### config.mk
export PLATFORM = ihp-sg13g2
export DESIGN_NAME = cpu_controller
export DESIGN_NICKNAME = d
export VERILOG_FILES = /design/src/rtl/cpu_controller.sv
export SDC_FILE = /design/constraint.sdc
export NUM_CORES = 1
export LEC_CHECK = 0
export ABC_AREA = 1
export BUFFER_PORTS_ARGS = -buffer_cell sg13g2_buf_1
export CAP_MARGIN = 20
export CORE_MARGIN = 20
export CORE_UTILIZATION = 44
export DETAILED_ROUTE_END_ITERATION = 8
export PLACE_DENSITY = 0.8
export SLEW_MARGIN = 20
export SYNTH_ARGS = -nofsm -noshare
export SYNTH_HDL_FRONTEND = slang
export SYNTH_SLANG_ARGS = --single-unit
export TNS_END_PERCENT = 30
### constraint.sdc
create_clock -name clk -period 1.34 [get_ports clk]
set_clock_uncertainty 0.15 [all_clocks]
set_input_delay 0.134 -clock clk [delete_from_list [all_inputs] [get_ports clk]]
set_output_delay 0.134 -clock clk [all_outputs]
set_load 0.01 [all_outputs]
### src/rtl/cpu_controller.sv
// -----------------------------------------------------------------------------
// cpu_controller
//   Instruction-decode and control FSM for the 16-bit CPU. Sequences fetch,
//   PC increment, decode and the multi-cycle execute paths (MOV, ALU,
//   LDR/STR, B<cond>, BL/BX/BLX, HALT). It drives every datapath control
//   input from the current state and the latched instruction register.
//
// Parameters
//   RLINK    : register index that receives the return address (BL/BLX)
//   MEM_WAIT : cycles the RAM address is held before read data is used (1..3)
//
// Ports
//   clk, reset (async, active-low)
//   IR                        : latched instruction register
//   dp_reset                  : datapath PC clear
//   writenum, write, readnum  : register-file control
//   loada/loadb/loadc/loads   : datapath register loads
//   vsel (one-hot), asel, bsel, shift, ALUop : datapath muxes / ALU op
//   msel, mwrite, loadir      : memory address select, RAM write, IR load
//   sximm5, sximm8            : sign-extended immediates
//   tsel, incp, execb, cond   : PC update / branch controls
//   halted                    : high while in HALT
// -----------------------------------------------------------------------------
module cpu_controller #(
  parameter int RLINK    = 7,
  parameter int MEM_WAIT = 1
) (
  input  logic        clk,
  input  logic        reset,
  input  logic [15:0] IR,
  output logic        dp_reset,
  output logic [2:0]  writenum,
  output logic        write,
  output logic [2:0]  readnum,
  output logic        loada,
  output logic        loadb,
  output logic        loadc,
  output logic        loads,
  output logic [3:0]  vsel,
  output logic        asel,
  output logic        bsel,
  output logic [1:0]  shift,
  output logic [1:0]  ALUop,
  output logic        msel,
  output logic        mwrite,
  output logic        loadir,
  output logic [15:0] sximm5,
  output logic [15:0] sximm8,
  output logic        tsel,
  output logic        incp,
  output logic        execb,
  output logic [2:0]  cond,
  output logic        halted
);

  typedef enum logic [4:0] {
    S_RST, S_IF1, S_IF2, S_UPD, S_DEC,
    S_MOVI, S_GETA, S_GETB, S_ALU, S_WB,
    S_ADDR, S_LD1, S_LD2, S_SB, S_ST,
    S_BR, S_BL1, S_BL2, S_BX1, S_BX2, S_HALT
  } state_t;

  localparam logic [1:0] WAIT_LAST = 2'(MEM_WAIT - 1);
  localparam logic [2:0] LINK_REG  = 3'(RLINK);

  state_t     state_reg;
  logic [1:0] wait_cnt_reg;

  // Instruction fields
  logic [2:0] opcode, rn, rd, rm;
  logic [1:0] op, sh;

  assign opcode = IR[15:13];
  assign op     = IR[12:11];
  assign rn     = IR[10:8];
  assign rd     = IR[7:5];
  assign sh     = IR[4:3];
  assign rm     = IR[2:0];

  assign sximm5 = {{11{IR[4]}}, IR[4:0]};
  assign sximm8 = {{8{IR[7]}}, IR[7:0]};

  // State register and next-state logic. The shared execute states (GETA,
  // ADDR, BL1, BX1, ALU) pick their successor from IR, which is stable for
  // the whole execute phase since it only loads in IF2.
  always_ff @(posedge clk or negedge reset) begin
    if (!reset) begin
      state_reg    <= S_RST;
      wait_cnt_reg <= 2'd0;
    end else begin
      case (state_reg)
        S_RST: state_reg <= S_IF1;
        S_IF1: begin
          if (wait_cnt_reg == WAIT_LAST) begin
            wait_cnt_reg <= 2'd0;
            state_reg    <= S_IF2;
          end else begin
            wait_cnt_reg <= wait_cnt_reg + 2'd1;
          end
        end
        S_IF2: state_reg <= S_UPD;
        S_UPD: state_reg <= S_DEC;
        S_DEC: begin
          casez ({opcode, op})
            5'b110_10: state_reg <= S_MOVI;
            5'b110_00: state_reg <= S_GETB;
            5'b101_??: state_reg <= S_GETA;
            5'b011_00: state_reg <= S_GETA;
            5'b100_00: state_reg <= S_GETA;
            5'b001_00: state_reg <= S_BR;
            5'b010_11: state_reg <= S_BL1;
            5'b010_00: state_reg <= S_BX1;
            5'b010_10: state_reg <= S_BX1;
            default:   state_reg <= S_HALT;  // HALT and undefined encodings
          endcase
        end
        S_MOVI: state_reg <= S_IF1;
        S_GETA: state_reg <= (opcode == 3'b101) ? S_GETB : S_ADDR;
        S_GETB: state_reg <= S_ALU;
        // CMP only updates status, so it skips write-back
        S_ALU:  state_reg <= (opcode == 3'b101 && op == 2'b01) ? S_IF1 : S_WB;
        S_WB:   state_reg <= S_IF1;
        S_ADDR: state_reg <= (opcode == 3'b011) ? S_LD1 : S_SB;
        S_LD1: begin
          if (wait_cnt_reg == WAIT_LAST) begin
            wait_cnt_reg <= 2'd0;
            state_reg    <= S_LD2;
          end else begin
            wait_cnt_reg <= wait_cnt_reg + 2'd1;
          end
        end
        S_LD2:  state_reg <= S_IF1;
        S_SB:   state_reg <= S_ST;
        S_ST:   state_reg <= S_IF1;
        S_BR:   state_reg <= S_IF1;
        // BLX runs BX1 -> BL1 -> BX2 so the target is read before the link write
        S_BL1:  state_reg <= (op == 2'b10) ? S_BX2 : S_BL2;
        S_BL2:  state_reg <= S_IF1;
        S_BX1:  state_reg <= (op == 2'b10) ? S_BL1 : S_BX2;
        S_BX2:  state_reg <= S_IF1;
        S_HALT: state_reg <= S_HALT;
        default: state_reg <= S_RST;
      endcase
    end
  end

  // Control outputs: a pure function of state (and IR fields).
  always_comb begin
    dp_reset = 1'b0;
    writenum = 3'd0;
    write    = 1'b0;
    readnum  = 3'd0;
    loada    = 1'b0;
    loadb    = 1'b0;
    loadc    = 1'b0;
    loads    = 1'b0;
    vsel     = 4'b0001;
    asel     = 1'b0;
    bsel     = 1'b0;
    shift    = 2'b00;
    ALUop    = 2'b00;
    msel     = 1'b0;
    mwrite   = 1'b0;
    loadir   = 1'b0;
    tsel     = 1'b0;
    incp     = 1'b0;
    execb    = 1'b0;
    cond     = 3'b000;
    halted   = 1'b0;
    case (state_reg)
      S_RST:  dp_reset = 1'b1;
      S_IF2:  loadir   = 1'b1;
      S_UPD:  incp     = 1'b1;
      S_MOVI: begin
        writenum = rn;
        vsel     = 4'b0100;
        write    = 1'b1;
      end
      S_GETA: begin
        readnum = rn;
        loada   = 1'b1;
      end
      S_GETB: begin
        readnum = rm;
        loadb   = 1'b1;
        shift   = sh;
      end
      S_ALU: begin
        loadc = 1'b1;
        if (opcode == 3'b101) begin
          ALUop = op;
          loads = (op == 2'b01);
        end else begin
          asel  = 1'b1;  // MOV reg: 0 + shifted B
        end
      end
      S_WB: begin
        writenum = rd;
        write    = 1'b1;
      end
      S_ADDR: begin
        bsel  = 1'b1;
        loadc = 1'b1;
      end
      S_LD1:  msel = 1'b1;
      S_LD2: begin
        msel     = 1'b1;
        writenum = rd;
        vsel     = 4'b1000;
        write    = 1'b1;
      end
      S_SB: begin
        readnum = rd;
        loadb   = 1'b1;
      end
      S_ST: begin
        msel   = 1'b1;
        mwrite = 1'b1;
      end
      S_BR: begin
        execb = 1'b1;
        tsel  = 1'b1;
        cond  = rn;
      end
      S_BL1: begin
        writenum = LINK_REG;
        vsel     = 4'b0010;
        write    = 1'b1;
      end
      S_BL2: begin
        execb = 1'b1;
        tsel  = 1'b1;
      end
      S_BX1: begin
        readnum = rd;
        loada   = 1'b1;
      end
      S_BX2:  execb  = 1'b1;
      S_HALT: halted = 1'b1;
      default: ;
    endcase
  end

endmodule

== Yosys cells after proc, flatten, opt, wreduce, memory -nomap -nowiden ==
Cells that the tools add are included.
Cells by class
  $add $sub $neg: 1
  equality and inequality tests: 34
  mux-type cells: 34
  reduce and logical (&&, ||, !) cells: 17
Operator list (number)
  $pmux W5 S14: 1
  $eq A5 B4 Y1 const B: 12
  $eq A5 B5 Y1 const B: 8
  $pmux W5 S6: 1
  $eq A5 B3 Y1 const B: 5
  $pmux W3 S3: 2
  $mux W1: 17
  $reduce_or A2 Y1: 8
  $mux W2: 6
  $pmux W4 S3: 1
  $eq A5 B2 Y1 const B: 2
  $mux W5: 2
  $reduce_or A3 Y1: 3
  $mux W4: 2
  $reduce_or A8 Y1: 1
  $mux W3: 2
  $eq A5 B1 Y1 const B: 1
  $logic_not A5 Y1: 1
  $ne A2 B2 Y1 const B: 2
  $reduce_or A4 Y1: 1
  $eq A3 B2 Y1 const B: 1
  $eq A3 B3 Y1 const B: 1
  $add A2 B1 Y2 const B: 1
  $eq A2 B1 Y1 const B: 1
  other kinds (4): 4
Word-level totals
  register bits: 7
  bits of input ports: 18
  output and inout port bits: 64
  logic and storage cells: 88

== Longest topological paths before layout ==
Gate-level depths: netlist (run 1).
  depth in word-level cells: 4
  depth in mapped cells: 8
  depth with buffers taken out: 8

== Worst setup path after synthesis (run 1) ==
OpenSTA, ideal clock, no wires.
  kind: register to register
  start point: register state_reg[3]
  end point: register state_reg[1]
  setup time: 0.123 ns
  data arrival time: 0.792 ns
  data required time: 1.067 ns
  setup slack: 0.275 ns
  stages on the path, launching flop included: 7
  buffers on the path: 0
  clock period less this slack: 1.065 ns
  cells stage by stage: dfrbpq_1 nand3_1 nor2_1 nand2_1 nand2_1 nor2_1 a21oi_1
On the way
  longest elaborated chain between the ends: 3
  elaborated cells between the ends (all ways): 26
  classes of those cells: eq/ne (22); mux (1); reduce/logical (3)
Ends and longest elaborated chain
  from (decl): line 66  | state_t state_reg;
  from (signal assigned): line 118  | S_GETA: state_reg <= (opcode == 3'b101) ? S_GETB : S_ADDR;
  from (signal assigned): line 121  | S_ALU: state_reg <= (opcode == 3'b101 && op == 2'b01) ? S_IF1 : S_WB;
  from (signal assigned): line 123  | S_ADDR: state_reg <= (opcode == 3'b011) ? S_LD1 : S_SB;
  $eq A5 B4 Y1, or another cell as far along: line 91  | case (state_reg)
  $reduce_or A8 Y1 (no source line) or $ne A2 B2 Y1 (tied branches)
  $pmux W5 S14 or $reduce_and A2 Y1 (tied branches)
Parallel ways exist; a longest one is shown, timed or not.
A chain may end at the register's enable or synchronous reset.

== Worst setup path in the final report (run 1) ==
  start point: register state_reg[2]
  end point: register state_reg[2]
Same word-level chain as after synthesis.

==> impl_metrics.py, run 1 <==
metrics = {
    "critical_path": {
        "max_stage_delay_ns": 0.23,
        "cp.required_ns": 1.23,
        "worst-path-max-fanout": 5,
        "path_depth": 10,
        "rr_worst_depth": 10,
        "critPathKind": "reg2reg",
        "cp-start-kind": "register",
        "crit_family": "simple AND/OR/NAND/NOR gates",
        "crit_buf_inv": 5,
        "end_kind": "register",
        "cp_slowest_cell": "nand3_1",
        "crit_path_cell_trace": "inv_2 > nand3_1 > buf_1 > buf_1 > nor2_2 > buf_2 > nor2_2 > nor2_2 > buf_1 > nor2_1",
        "cp.arrival_ns": 1.26,
    },
    "route": {
        "via_per_inst": 5.09,
        "remaining_drc_errors": 0,
        "drt.antenna.violating_nets": 0,
        "drt_iter0_drc": 111,
        "dr.pass1.iters": 4,
        "routed-wl-metal4_um": 70,
        "routedWlPerCell_um": 22.2,
        "drt_wl_total_mm": 6.09,
        "dr_total_vias": 1396,
        "wl_metal3_mm": 2.29,
        "highest_layer": "Metal4",
        "wl_metal2_mm": 3.73,
    },
    "finish": {
        "antenna_cells": 0,
        "syn_to_final_growth_pct": 34.8,
        "drive_gt1_frac": 0.172,
        "largest_reg_flops": 5,
        "final_net_count": 293,
        "layout_common_cells": "99 x buf_1, 35 x nand2_1, 23 x inv_1",
        "final_area_um2": 2470,
        "final_common_cell": "buf_1",
        "fillCellCount": 246,
    },
    "timing": {
        "clock.fmax_ghz": 0.731,
        "slew_violations": 0,
        "worst_slew_pin_slew_ns": 0.250,
        "post-route-min-period_ns": 1.37,
        "timing.final.ws_setup_ns": -0.0279,
        "fin_crit_sh": 1.02,
        "hold_viol": 0,
        "drv_fanout": 0,
        "slew_headroom": 0.900,
        "rsz0062_at_grt": "true",
        "setup_viol": 7,
    },
    "clocking": {
        "hold_buffers": 0,
        "cts_num_sinks": 7,
        "cts_buffers": 3,
        "clk_pin_slew_worst_paths_ns": 0.05,
        "cts-root-buf": "buf_2",
        "cts.path.max_buffers": 2,
        "clock_latency_ns": 0.15,
        "cts_tree": "built",
        "htreeDepth": 1,
    },
    "floorplan": {
        "start_util": 0.472,
        "fp.dieH_um": 105,
        "core-area_um2": 3890,
        "rows": 16,
        "nWellTaps": 0,
        "die-area_um2": 10900,
        "ioPinCount": 82,
        "die_x_um": 105,
    },
    "power": {
        "clkPwrFrac": 0.070,
        "power_density_nw_per_um2": 548,
        "p_int_mw": 0.725,
        "pwr-share-comb": 0.599,
        "p_switching_mw": 0.629,
        "switching_share": 0.465,
        "leakage_nw": 95.9,
        "p_seq_frac": 0.331,
        "p_total_mw": 1.35,
        "vdd_drop_max_v": 0.00319,
    },
    "global_route": {
        "antenna_found_initial": 0,
        "grt_pass1_wl_mm": 8.53,
        "grt_max_degree": 9,
        "grt_overflow_total": 0,
        "grt_usage": 0.0719,
        "grt_pass1_vias": 1291,
    },
    "hold_path": {
        "min_path_type": "in2async",
    },
    "place": {
        "portBuffers": 81,
        "pre_cts_slack_ns": 0.119,
        "placedInstanceArea_um2": 2230,
        "dp_hpwl_mm": 4.94,
        "gp_congestion": 0.526,
    },
    "status": {
        "violations": "negative setup slack",
        "status": "complete, but fails checks",
    },
    "synthesis": {
        "ys_seq_area_frac": 0.187,
        "synth_cell_types": 19,
        "yosys_register_bits": 7,
        "synth_area_um2": 1830,
        "yosys_warnings": 1,
        "netlist_instances": 195,
        "synth_nets": 213,
        "postSynthAreaPerCell_um2": 9.41,
    },
    "run": {
        "drv_cap": 0,
    },
}
## synthesized netlist by cell type
cell type	instances	share of area
nor2_1	17	0.067
nand2_1	36	0.14
nor2b_1	7	0.035
nand3_1	18	0.089
inv_2	2	0.0079
nand4_1	3	0.018
nor3_1	8	0.040
nand2_2	1	0.0059
dfrbpq_1	7	0.19
nor3_2	1	0.0089
buf_1	32	0.13
nand2b_1	3	0.015
a21oi_1	9	0.045
nor2_2	12	0.071
inv_4	1	0.0059
xor2_1	1	0.0079
a21oi_2	1	0.0079
inv_1	29	0.086
o21ai_1	7	0.035
## metrics by stage
| stage | util | setup TNS (ns) | hold WS, ns | instances |
|---|---|---|---|---|
| detailed placement | 0.572 | 0 | 0.146 | 249 |
| CTS | 0.589 | -0.0178 | 0.149 | 257 |
| global placement | 0.572 | 0 | 0.134 | 249 |
| finish | 0.636 | -0.104 | 0.150 | 274 |
| global route | 0.636 | -0.484 | 0.161 | 274 |
| floorplan | - | 0 | 0.0810 | 195 |
## metal layers
layer,vias to the layer above,GRT usage
Metal5,-,0
Metal4,0,0
Metal3,24,0.0988
Metal2,635,0.203
Metal1,737,-
## path summary, 6_finish.rpt
check | slack, ns | start | end
setup / recovery | -0.03 | state_reg[2] | state_reg[2]
hold / removal | 0.15 | reset | state_reg[1]
setup reg to reg | -0.03 | state_reg[2] | state_reg[2]
hold reg to reg | 0.15 | wait_cnt_reg[1] | wait_cnt_reg[1]
max in group asynchronous | 0.87 | reset | wait_cnt_reg[0]
min in group clk | 0.15 | wait_cnt_reg[1] | wait_cnt_reg[1]
## timing repair
item                       CTS  global route
setup endpoints to repair    6            25
pin swaps                    2            11
resized for setup            1            24
setup buffers                4            17
## power groups by stage
stage | combinational [mW] | clock [mW] | sequential [mW]
finish | 0.812 | 0.0942 | 0.449
global route | 0.884 | 0.104 | 0.453
CTS | 0.703 | 0.0937 | 0.433
detailed placement | 0.687 | 0 | 0.433
global placement | 0.681 | 0 | 0.432
floorplan | 0.462 | 0 | 0.419
## logic make-up (layout without fill, tap and decap cells)
| kind of cell | after synthesis | after routing | share of synthesized area |
|---|---|---|---|
| AO/OA/AOI/OAI | 17 | 17 | 0.0870 |
| XOR/XNOR | 1 | 1 | 0.00791 |
| AND/OR/NAND/NOR | 106 | 106 | 0.492 |
| flip-flops | 7 | 7 | 0.187 |
| buffers and inverters | 64 | 143 | 0.227 |
## area by class of cell
class                           count  area [um^2]  share of cell area
Multi-Input combinational cell    124         1100               0.445
Timing Repair Buffer              107          791               0.320
Sequential cell                     7          352               0.142
Inverter                           32          196              0.0792
Clock buffer                        3         27.2              0.0110
Clock inverter                      1         5.44             0.00220
Power figures use the tool's default switching activity.
==> run 2, diff against run 1 <==
--- a/config.mk
+++ b/config.mk
@@ -5,11 +5,11 @@
 export SDC_FILE = /design/constraint.sdc
 export NUM_CORES = 1
 export LEC_CHECK = 0
-export ABC_AREA = 1
+export ABC_AREA = 0
 export BUFFER_PORTS_ARGS = -buffer_cell sg13g2_buf_1
 export CAP_MARGIN = 20
 export CORE_MARGIN = 20
-export CORE_UTILIZATION = 44
+export CORE_UTILIZATION = 47
 export DETAILED_ROUTE_END_ITERATION = 8
 export PLACE_DENSITY = 0.8
 export SLEW_MARGIN = 20
==> impl_metrics.py, run 2 <==
metrics = {
    "synthesis": {
        "synth_top_flop_cell": "dfrbpq_1",
        "synth_area_um2": 2170,
        "yosys_register_bits": 7,
        "synth.most_common_cell": "buf_1",
        "synth_top_area_frac": 0.158,
        "synth_top_area_cell": "dfrbpq_1",
        "postSynthAreaPerCell_um2": 10.6,
        "yosys_warnings": 1,
        "yosys-top-cells-count": "36 x buf_1, 23 x nor2_1, 16 x a22oi_1",
        "netlist_instances": 205,
        "synth_nets": 223,
        "ys_seq_area_frac": 0.158,
        "synth_area_leaders": "dfrbpq_1 16%, buf_1 12%, a22oi_1 8.0%, nor2_1 7.7%, nor3_1 5.4%",
        "synth_cell_types": 30,
    },
    "timing": {
        "rsz0062_at_grt": "true",
        "timing.final.ws_setup_ns": -0.0226,
        "hold_viol": 0,
        "worst_slew_pin_slew_ns": 0.224,
        "clock.fmax_ghz": 0.734,
        "setup_viol": 13,
        "post-route-min-period_ns": 1.36,
        "slew_headroom": 0.911,
        "drv_fanout": 0,
        "slew_violations": 0,
        "fin_crit_sh": 1.02,
    },
    "route": {
        "dr.pass1.iters": 4,
        "drt_iter0_drc": 178,
        "dr_total_vias": 1730,
        "drt.antenna.violating_nets": 0,
        "routedWlPerCell_um": 25.2,
        "routed-wl-metal4_um": 448,
        "drt_wl_total_mm": 7.27,
        "remaining_drc_errors": 0,
        "wl_metal3_mm": 2.61,
        "via_per_inst": 5.99,
        "wl_metal2_mm": 4.21,
    },
    "run": {
        "drv_cap": 0,
    },
    "power": {
        "power_density_nw_per_um2": 689,
        "vdd_drop_max_v": 0.0269,
        "leakage_nw": 104,
        "p_total_mw": 2.02,
    },
    "finish": {
        "final_common_cell": "buf_1",
        "antenna_cells": 0,
        "layout_common_cells": "100 x buf_1, 24 x buf_2, 21 x nor2_1",
        "syn_to_final_growth_pct": 34.6,
        "final_area_um2": 2920,
        "final_net_count": 308,
        "largest_reg_flops": 5,
        "fillCellCount": 245,
        "drive_gt1_frac": 0.180,
    },
    "floorplan": {
        "ioPinCount": 82,
        "rows": 17,
        "die-area_um2": 11700,
        "nWellTaps": 0,
        "core-area_um2": 4350,
        "start_util": 0.499,
        "die_x_um": 108,
        "fp.dieH_um": 108,
    },
    "critical_path": {
        "worst-path-max-fanout": 8,
        "cp.arrival_ns": 1.08,
        "end_kind": "output pin",
        "cp_slowest_cell": "dfrbpq_2",
        "cp-start-kind": "register",
        "crit_path_cell_trace": "buf_8 > or2_2 > nor4_2 > and2_1 > buf_2",
        "max_stage_delay_ns": 0.25,
        "cp.required_ns": 1.06,
        "critPathKind": "reg2out",
    },
    "clocking": {
        "cts_num_sinks": 7,
        "cts_buffers": 3,
        "cts_tree": "built",
        "cts-root-buf": "buf_2",
        "cts.path.max_buffers": 2,
        "clk_pin_slew_worst_paths_ns": 0.05,
        "clock_latency_ns": 0.16,
        "htreeDepth": 1,
    },
    "place": {
        "dp_hpwl_mm": 5.62,
        "placedInstanceArea_um2": 2600,
        "portBuffers": 81,
        "gp_congestion": 0.539,
    },
    "status": {
        "status": "complete, but fails checks",
        "violations": "negative setup slack",
    },
    "global_route": {
        "antenna_found_initial": 0,
        "grt_usage": 0.0795,
        "grt_overflow_total": 0,
        "grt_pass1_wl_mm": 10.1,
        "grt_max_degree": 9,
        "grt_pass1_vias": 1499,
    },
    "hold_path": {
        "min_path_type": "in2async",
    },
}
run 2: routing by layer:
layer | vias to the layer above | share of wire | global-route usage
Metal5 | - | 0 | 0
Metal4 | 0 | 0.062 | 0
Metal3 | 90 | 0.36 | 0.104
Metal2 | 802 | 0.58 | 0.230
Metal1 | 838 | - | -
run 2: power breakdown:
part / internal, mW / total, mW / switching (mW)
Sequential: 0.390 / 0.470 / 0.0802
Clock: 0.0465 / 0.0972 / 0.0507
Combinational: 0.632 / 1.45 / 0.816
Total: 1.07 / 2.02 / 0.947
run 2: worst paths after layout:
check / startpoint / endpoint / slack (ns) / depth (start not counted)
hold / removal: reset / state_reg[1] / 0.15 / 1
min in group clk: wait_cnt_reg[1] / wait_cnt_reg[1] / 0.15 / 1
max in group asynchronous: reset / state_reg[0] / 0.86 / 1
setup / recovery: state_reg[1] / loads / -0.02 / 5
hold reg to reg: wait_cnt_reg[1] / wait_cnt_reg[1] / 0.15 / 1
setup reg to reg: state_reg[1] / state_reg[1] / -0.02 / 5
run 2: cells by family after synthesis:
kind of cell           share of synthesized area
AND/OR/NAND/NOR                            0.416
AO/OA/AOI/OAI                              0.181
flip-flops                                 0.158
buffers and inverters                      0.198
XOR/XNOR                                  0.0468
run 2: final cells by class:
type,instances,area [um^2],area share
Clock inverter,1,5.44,0.00186
Sequential cell,7,352,0.120
Inverter,10,56.2,0.0192
Clock buffer,3,27.2,0.00931
Timing Repair Buffer,125,1000,0.343
Multi-Input combinational cell,143,1480,0.507
run 2: critical path, delay by kind of cell (launching register included):
family                 cells  cell delay, ns
buffers and inverters      2            0.18
DFF                        1            0.25
and+or+nand+nor            3            0.50
run 2: repair_timing:
action / 4_1_cts / 5_1_grt
hold buffers: 0 / 0
gates resized for setup: 12 / 30
setup endpoints to repair: 18 / 22
gates cloned: 0 / 0
setup buffers: 2 / 15
pin swaps: 4 / 13
run 2: through the flow:
stage | TNS [ns] | setup slack (ns) | utilization | std cells | hold WS [ns]
after global placement | 0 | 0.0454 | 0.599 | 268 | 0.134
final | -0.187 | -0.0226 | 0.672 | 289 | 0.150
after detailed placement | 0 | 0.0127 | 0.599 | 268 | 0.149
after global routing | -1.52 | -0.0966 | 0.672 | 289 | 0.165
after CTS | -0.00346 | -0.00346 | 0.621 | 274 | 0.161
after floorplan | 0 | 0.188 | - | 205 | 0.0810
==> run 3, diff against run 2 <==
--- a/config.mk
+++ b/config.mk
@@ -9,9 +9,10 @@
 export BUFFER_PORTS_ARGS = -buffer_cell sg13g2_buf_1
 export CAP_MARGIN = 20
 export CORE_MARGIN = 20
-export CORE_UTILIZATION = 47
+export CORE_UTILIZATION = 48
+export CTS_BUF_LIST = sg13g2_buf_8
 export DETAILED_ROUTE_END_ITERATION = 8
-export PLACE_DENSITY = 0.8
+export PLACE_DENSITY = 0.82
 export SLEW_MARGIN = 20
 export SYNTH_ARGS = -nofsm -noshare
 export SYNTH_HDL_FRONTEND = slang
==> impl_metrics.py, run 3 (synthesis gave the netlist of run 2 again) <==
metrics = {
    "power": {
        "switching_share": 0.452,
        "vdd_drop_max_v": 0.00559,
        "pwr-share-comb": 0.651,
        "p_seq_frac": 0.235,
        "clkPwrFrac": 0.114,
        "p_int_mw": 1.10,
        "power_density_nw_per_um2": 707,
        "leakage_nw": 102,
        "p_switching_mw": 0.905,
    },
    "critical_path": {
        "cpMostUsedCell": "nor2_1",
        "cp_slowest_cell": "dfrbpq_2",
        "cp.required_ns": 1.06,
        "crit_buf_inv": 2,
        "cp-start-kind": "register",
        "critPathKind": "reg2out",
        "crit_path_cell_trace": "buf_2 > xor2_1 > nor2_1 > nor3_1 > nor2_1 > nor2_1 > buf_1",
        "cp.arrival_ns": 1.05,
        "end_kind": "output pin",
        "max_stage_delay_ns": 0.23,
        "crit_family": "simple AND/OR/NAND/NOR gates",
        "worst-path-max-fanout": 7,
    },
    "route": {
        "wl_metal2_mm": 4.13,
        "dr.pass1.iters": 4,
        "drt.antenna.violating_nets": 0,
        "via_per_inst": 5.82,
        "drt_iter0_drc": 151,
        "wl_metal3_mm": 2.36,
        "dr_total_vias": 1629,
        "routedWlPerCell_um": 24.6,
        "routed-wl-metal4_um": 399,
        "drt_wl_total_mm": 6.90,
        "remaining_drc_errors": 0,
    },
    "timing": {
        "rsz0062_at_grt": "true",
        "clock.fmax_ghz": 0.750,
        "hold_viol": 0,
        "post-route-min-period_ns": 1.33,
        "slew_violations": 0,
        "worst_slew_pin_slew_ns": 0.188,
        "drv_fanout": 0,
        "setup_viol": 0,
        "fin_tns_setup_ns": 0,
        "fin_crit_sh": 0.995,
        "slew_headroom": 0.925,
    },
    "floorplan": {
        "core-area_um2": 4290,
        "die-area_um2": 11500,
        "rows": 17,
        "nWellTaps": 0,
        "fp.dieH_um": 107,
        "die_x_um": 107,
        "ioPinCount": 82,
        "start_util": 0.507,
    },
    "clocking": {
        "hold_buffers": 0,
        "cts-root-buf": "buf_8",
        "cts_buffers": 3,
        "cts_tree": "built",
        "cts.path.max_buffers": 2,
        "htreeDepth": 1,
        "clk_pin_slew_worst_paths_ns": 0.02,
        "cts_num_sinks": 7,
        "clock_latency_ns": 0.12,
    },
    "finish": {
        "drive_gt1_frac": 0.132,
        "layout_common_cells": "104 x buf_1, 22 x nor2_1, 16 x a22oi_1",
        "antenna_cells": 0,
        "fillCellCount": 242,
        "register_area_um2": 352,
        "largest_reg_flops": 5,
        "multiInputGateArea_um2": 1480,
        "final_common_cell": "buf_1",
        "syn_to_final_growth_pct": 30.6,
        "post-route-util": 0.661,
        "final_net_count": 299,
    },
    "hold_path": {
        "min_path_type": "reg2reg",
    },
    "global_route": {
        "grt_overflow_total": 0,
        "antenna_found_initial": 0,
        "grt_max_degree": 9,
        "grt_usage": 0.0801,
        "grt_pass1_wl_mm": 10.1,
        "grt_pass1_vias": 1493,
    },
    "run": {
        "drv_cap": 0,
    },
    "place": {
        "portBuffers": 81,
        "dp_hpwl_mm": 5.62,
        "gp_congestion": 0.535,
    },
    "status": {
        "status": "finished, final reports clean",
    },
}
[run 3: metal layers]
| layer | track usage | share of wire | vias up |
|---|---|---|---|
| Metal1 | - | - | 823 |
| Metal2 | 0.249 | 0.60 | 726 |
| Metal3 | 0.0924 | 0.34 | 80 |
| Metal4 | 0.000435 | 0.058 | 0 |
| Metal5 | 0 | 0 | - |
[run 3: worst paths after layout]
| kind | start | endpoint | slack [ns] | depth (start not counted) |
|---|---|---|---|---|
| worst max-delay path | state_reg[3] | write | 0.007 | 7 |
| worst min-delay path | wait_cnt_reg[1] | wait_cnt_reg[1] | 0.15 | 1 |
| worst max register to register | state_reg[3] | state_reg[1] | 0.11 | 6 |
| worst min register to register | wait_cnt_reg[1] | wait_cnt_reg[1] | 0.15 | 1 |
| max in group asynchronous | reset | state_reg[0] | 0.84 | 1 |
| min in group asynchronous | reset | state_reg[3] | 0.18 | 1 |
[run 3: layout make-up]
cell class                 instances  share of cell area
multi-input combinational        143               0.520
inverter                          10              0.0205
clock inverter                     1             0.00192
timing repair buffer             116               0.308
clock buffer                       3              0.0250
sequential                         7               0.124
[run 3: stage by stage]
stage | power (mW) | area [um^2] | setup slack [ns] | cells | hold slack, ns
finish | 2.00 | 2840 | 0.00689 | 280 | 0.148
CTS | 1.88 | 2730 | -0.0257 | 275 | 0.153
global route | 2.16 | 2840 | -0.0682 | 280 | 0.176
global placement | 1.60 | 2590 | 0.0398 | 269 | 0.141
detailed placement | 1.62 | 2590 | 0.0520 | 269 | 0.139
floorplan | 1.28 | 2170 | 0.188 | 205 | 0.0810
[run 3: power by group through the flow]
stage | logic (mW) | registers [mW] | clock network [mW]
after global placement | 1.15 | 0.446 | 0
after detailed placement | 1.17 | 0.449 | 0
after global routing | 1.43 | 0.482 | 0.239
after CTS | 1.21 | 0.448 | 0.228
final | 1.31 | 0.472 | 0.228
after floorplan | 0.884 | 0.401 | 0
[run 3: timing repair]
action | 4_1_cts | 5_1_grt
pin swaps | 1 | 2
setup buffers | 2 | 5
resized for setup | 9 | 20
endpoints found under the setup margin | 14 | 25
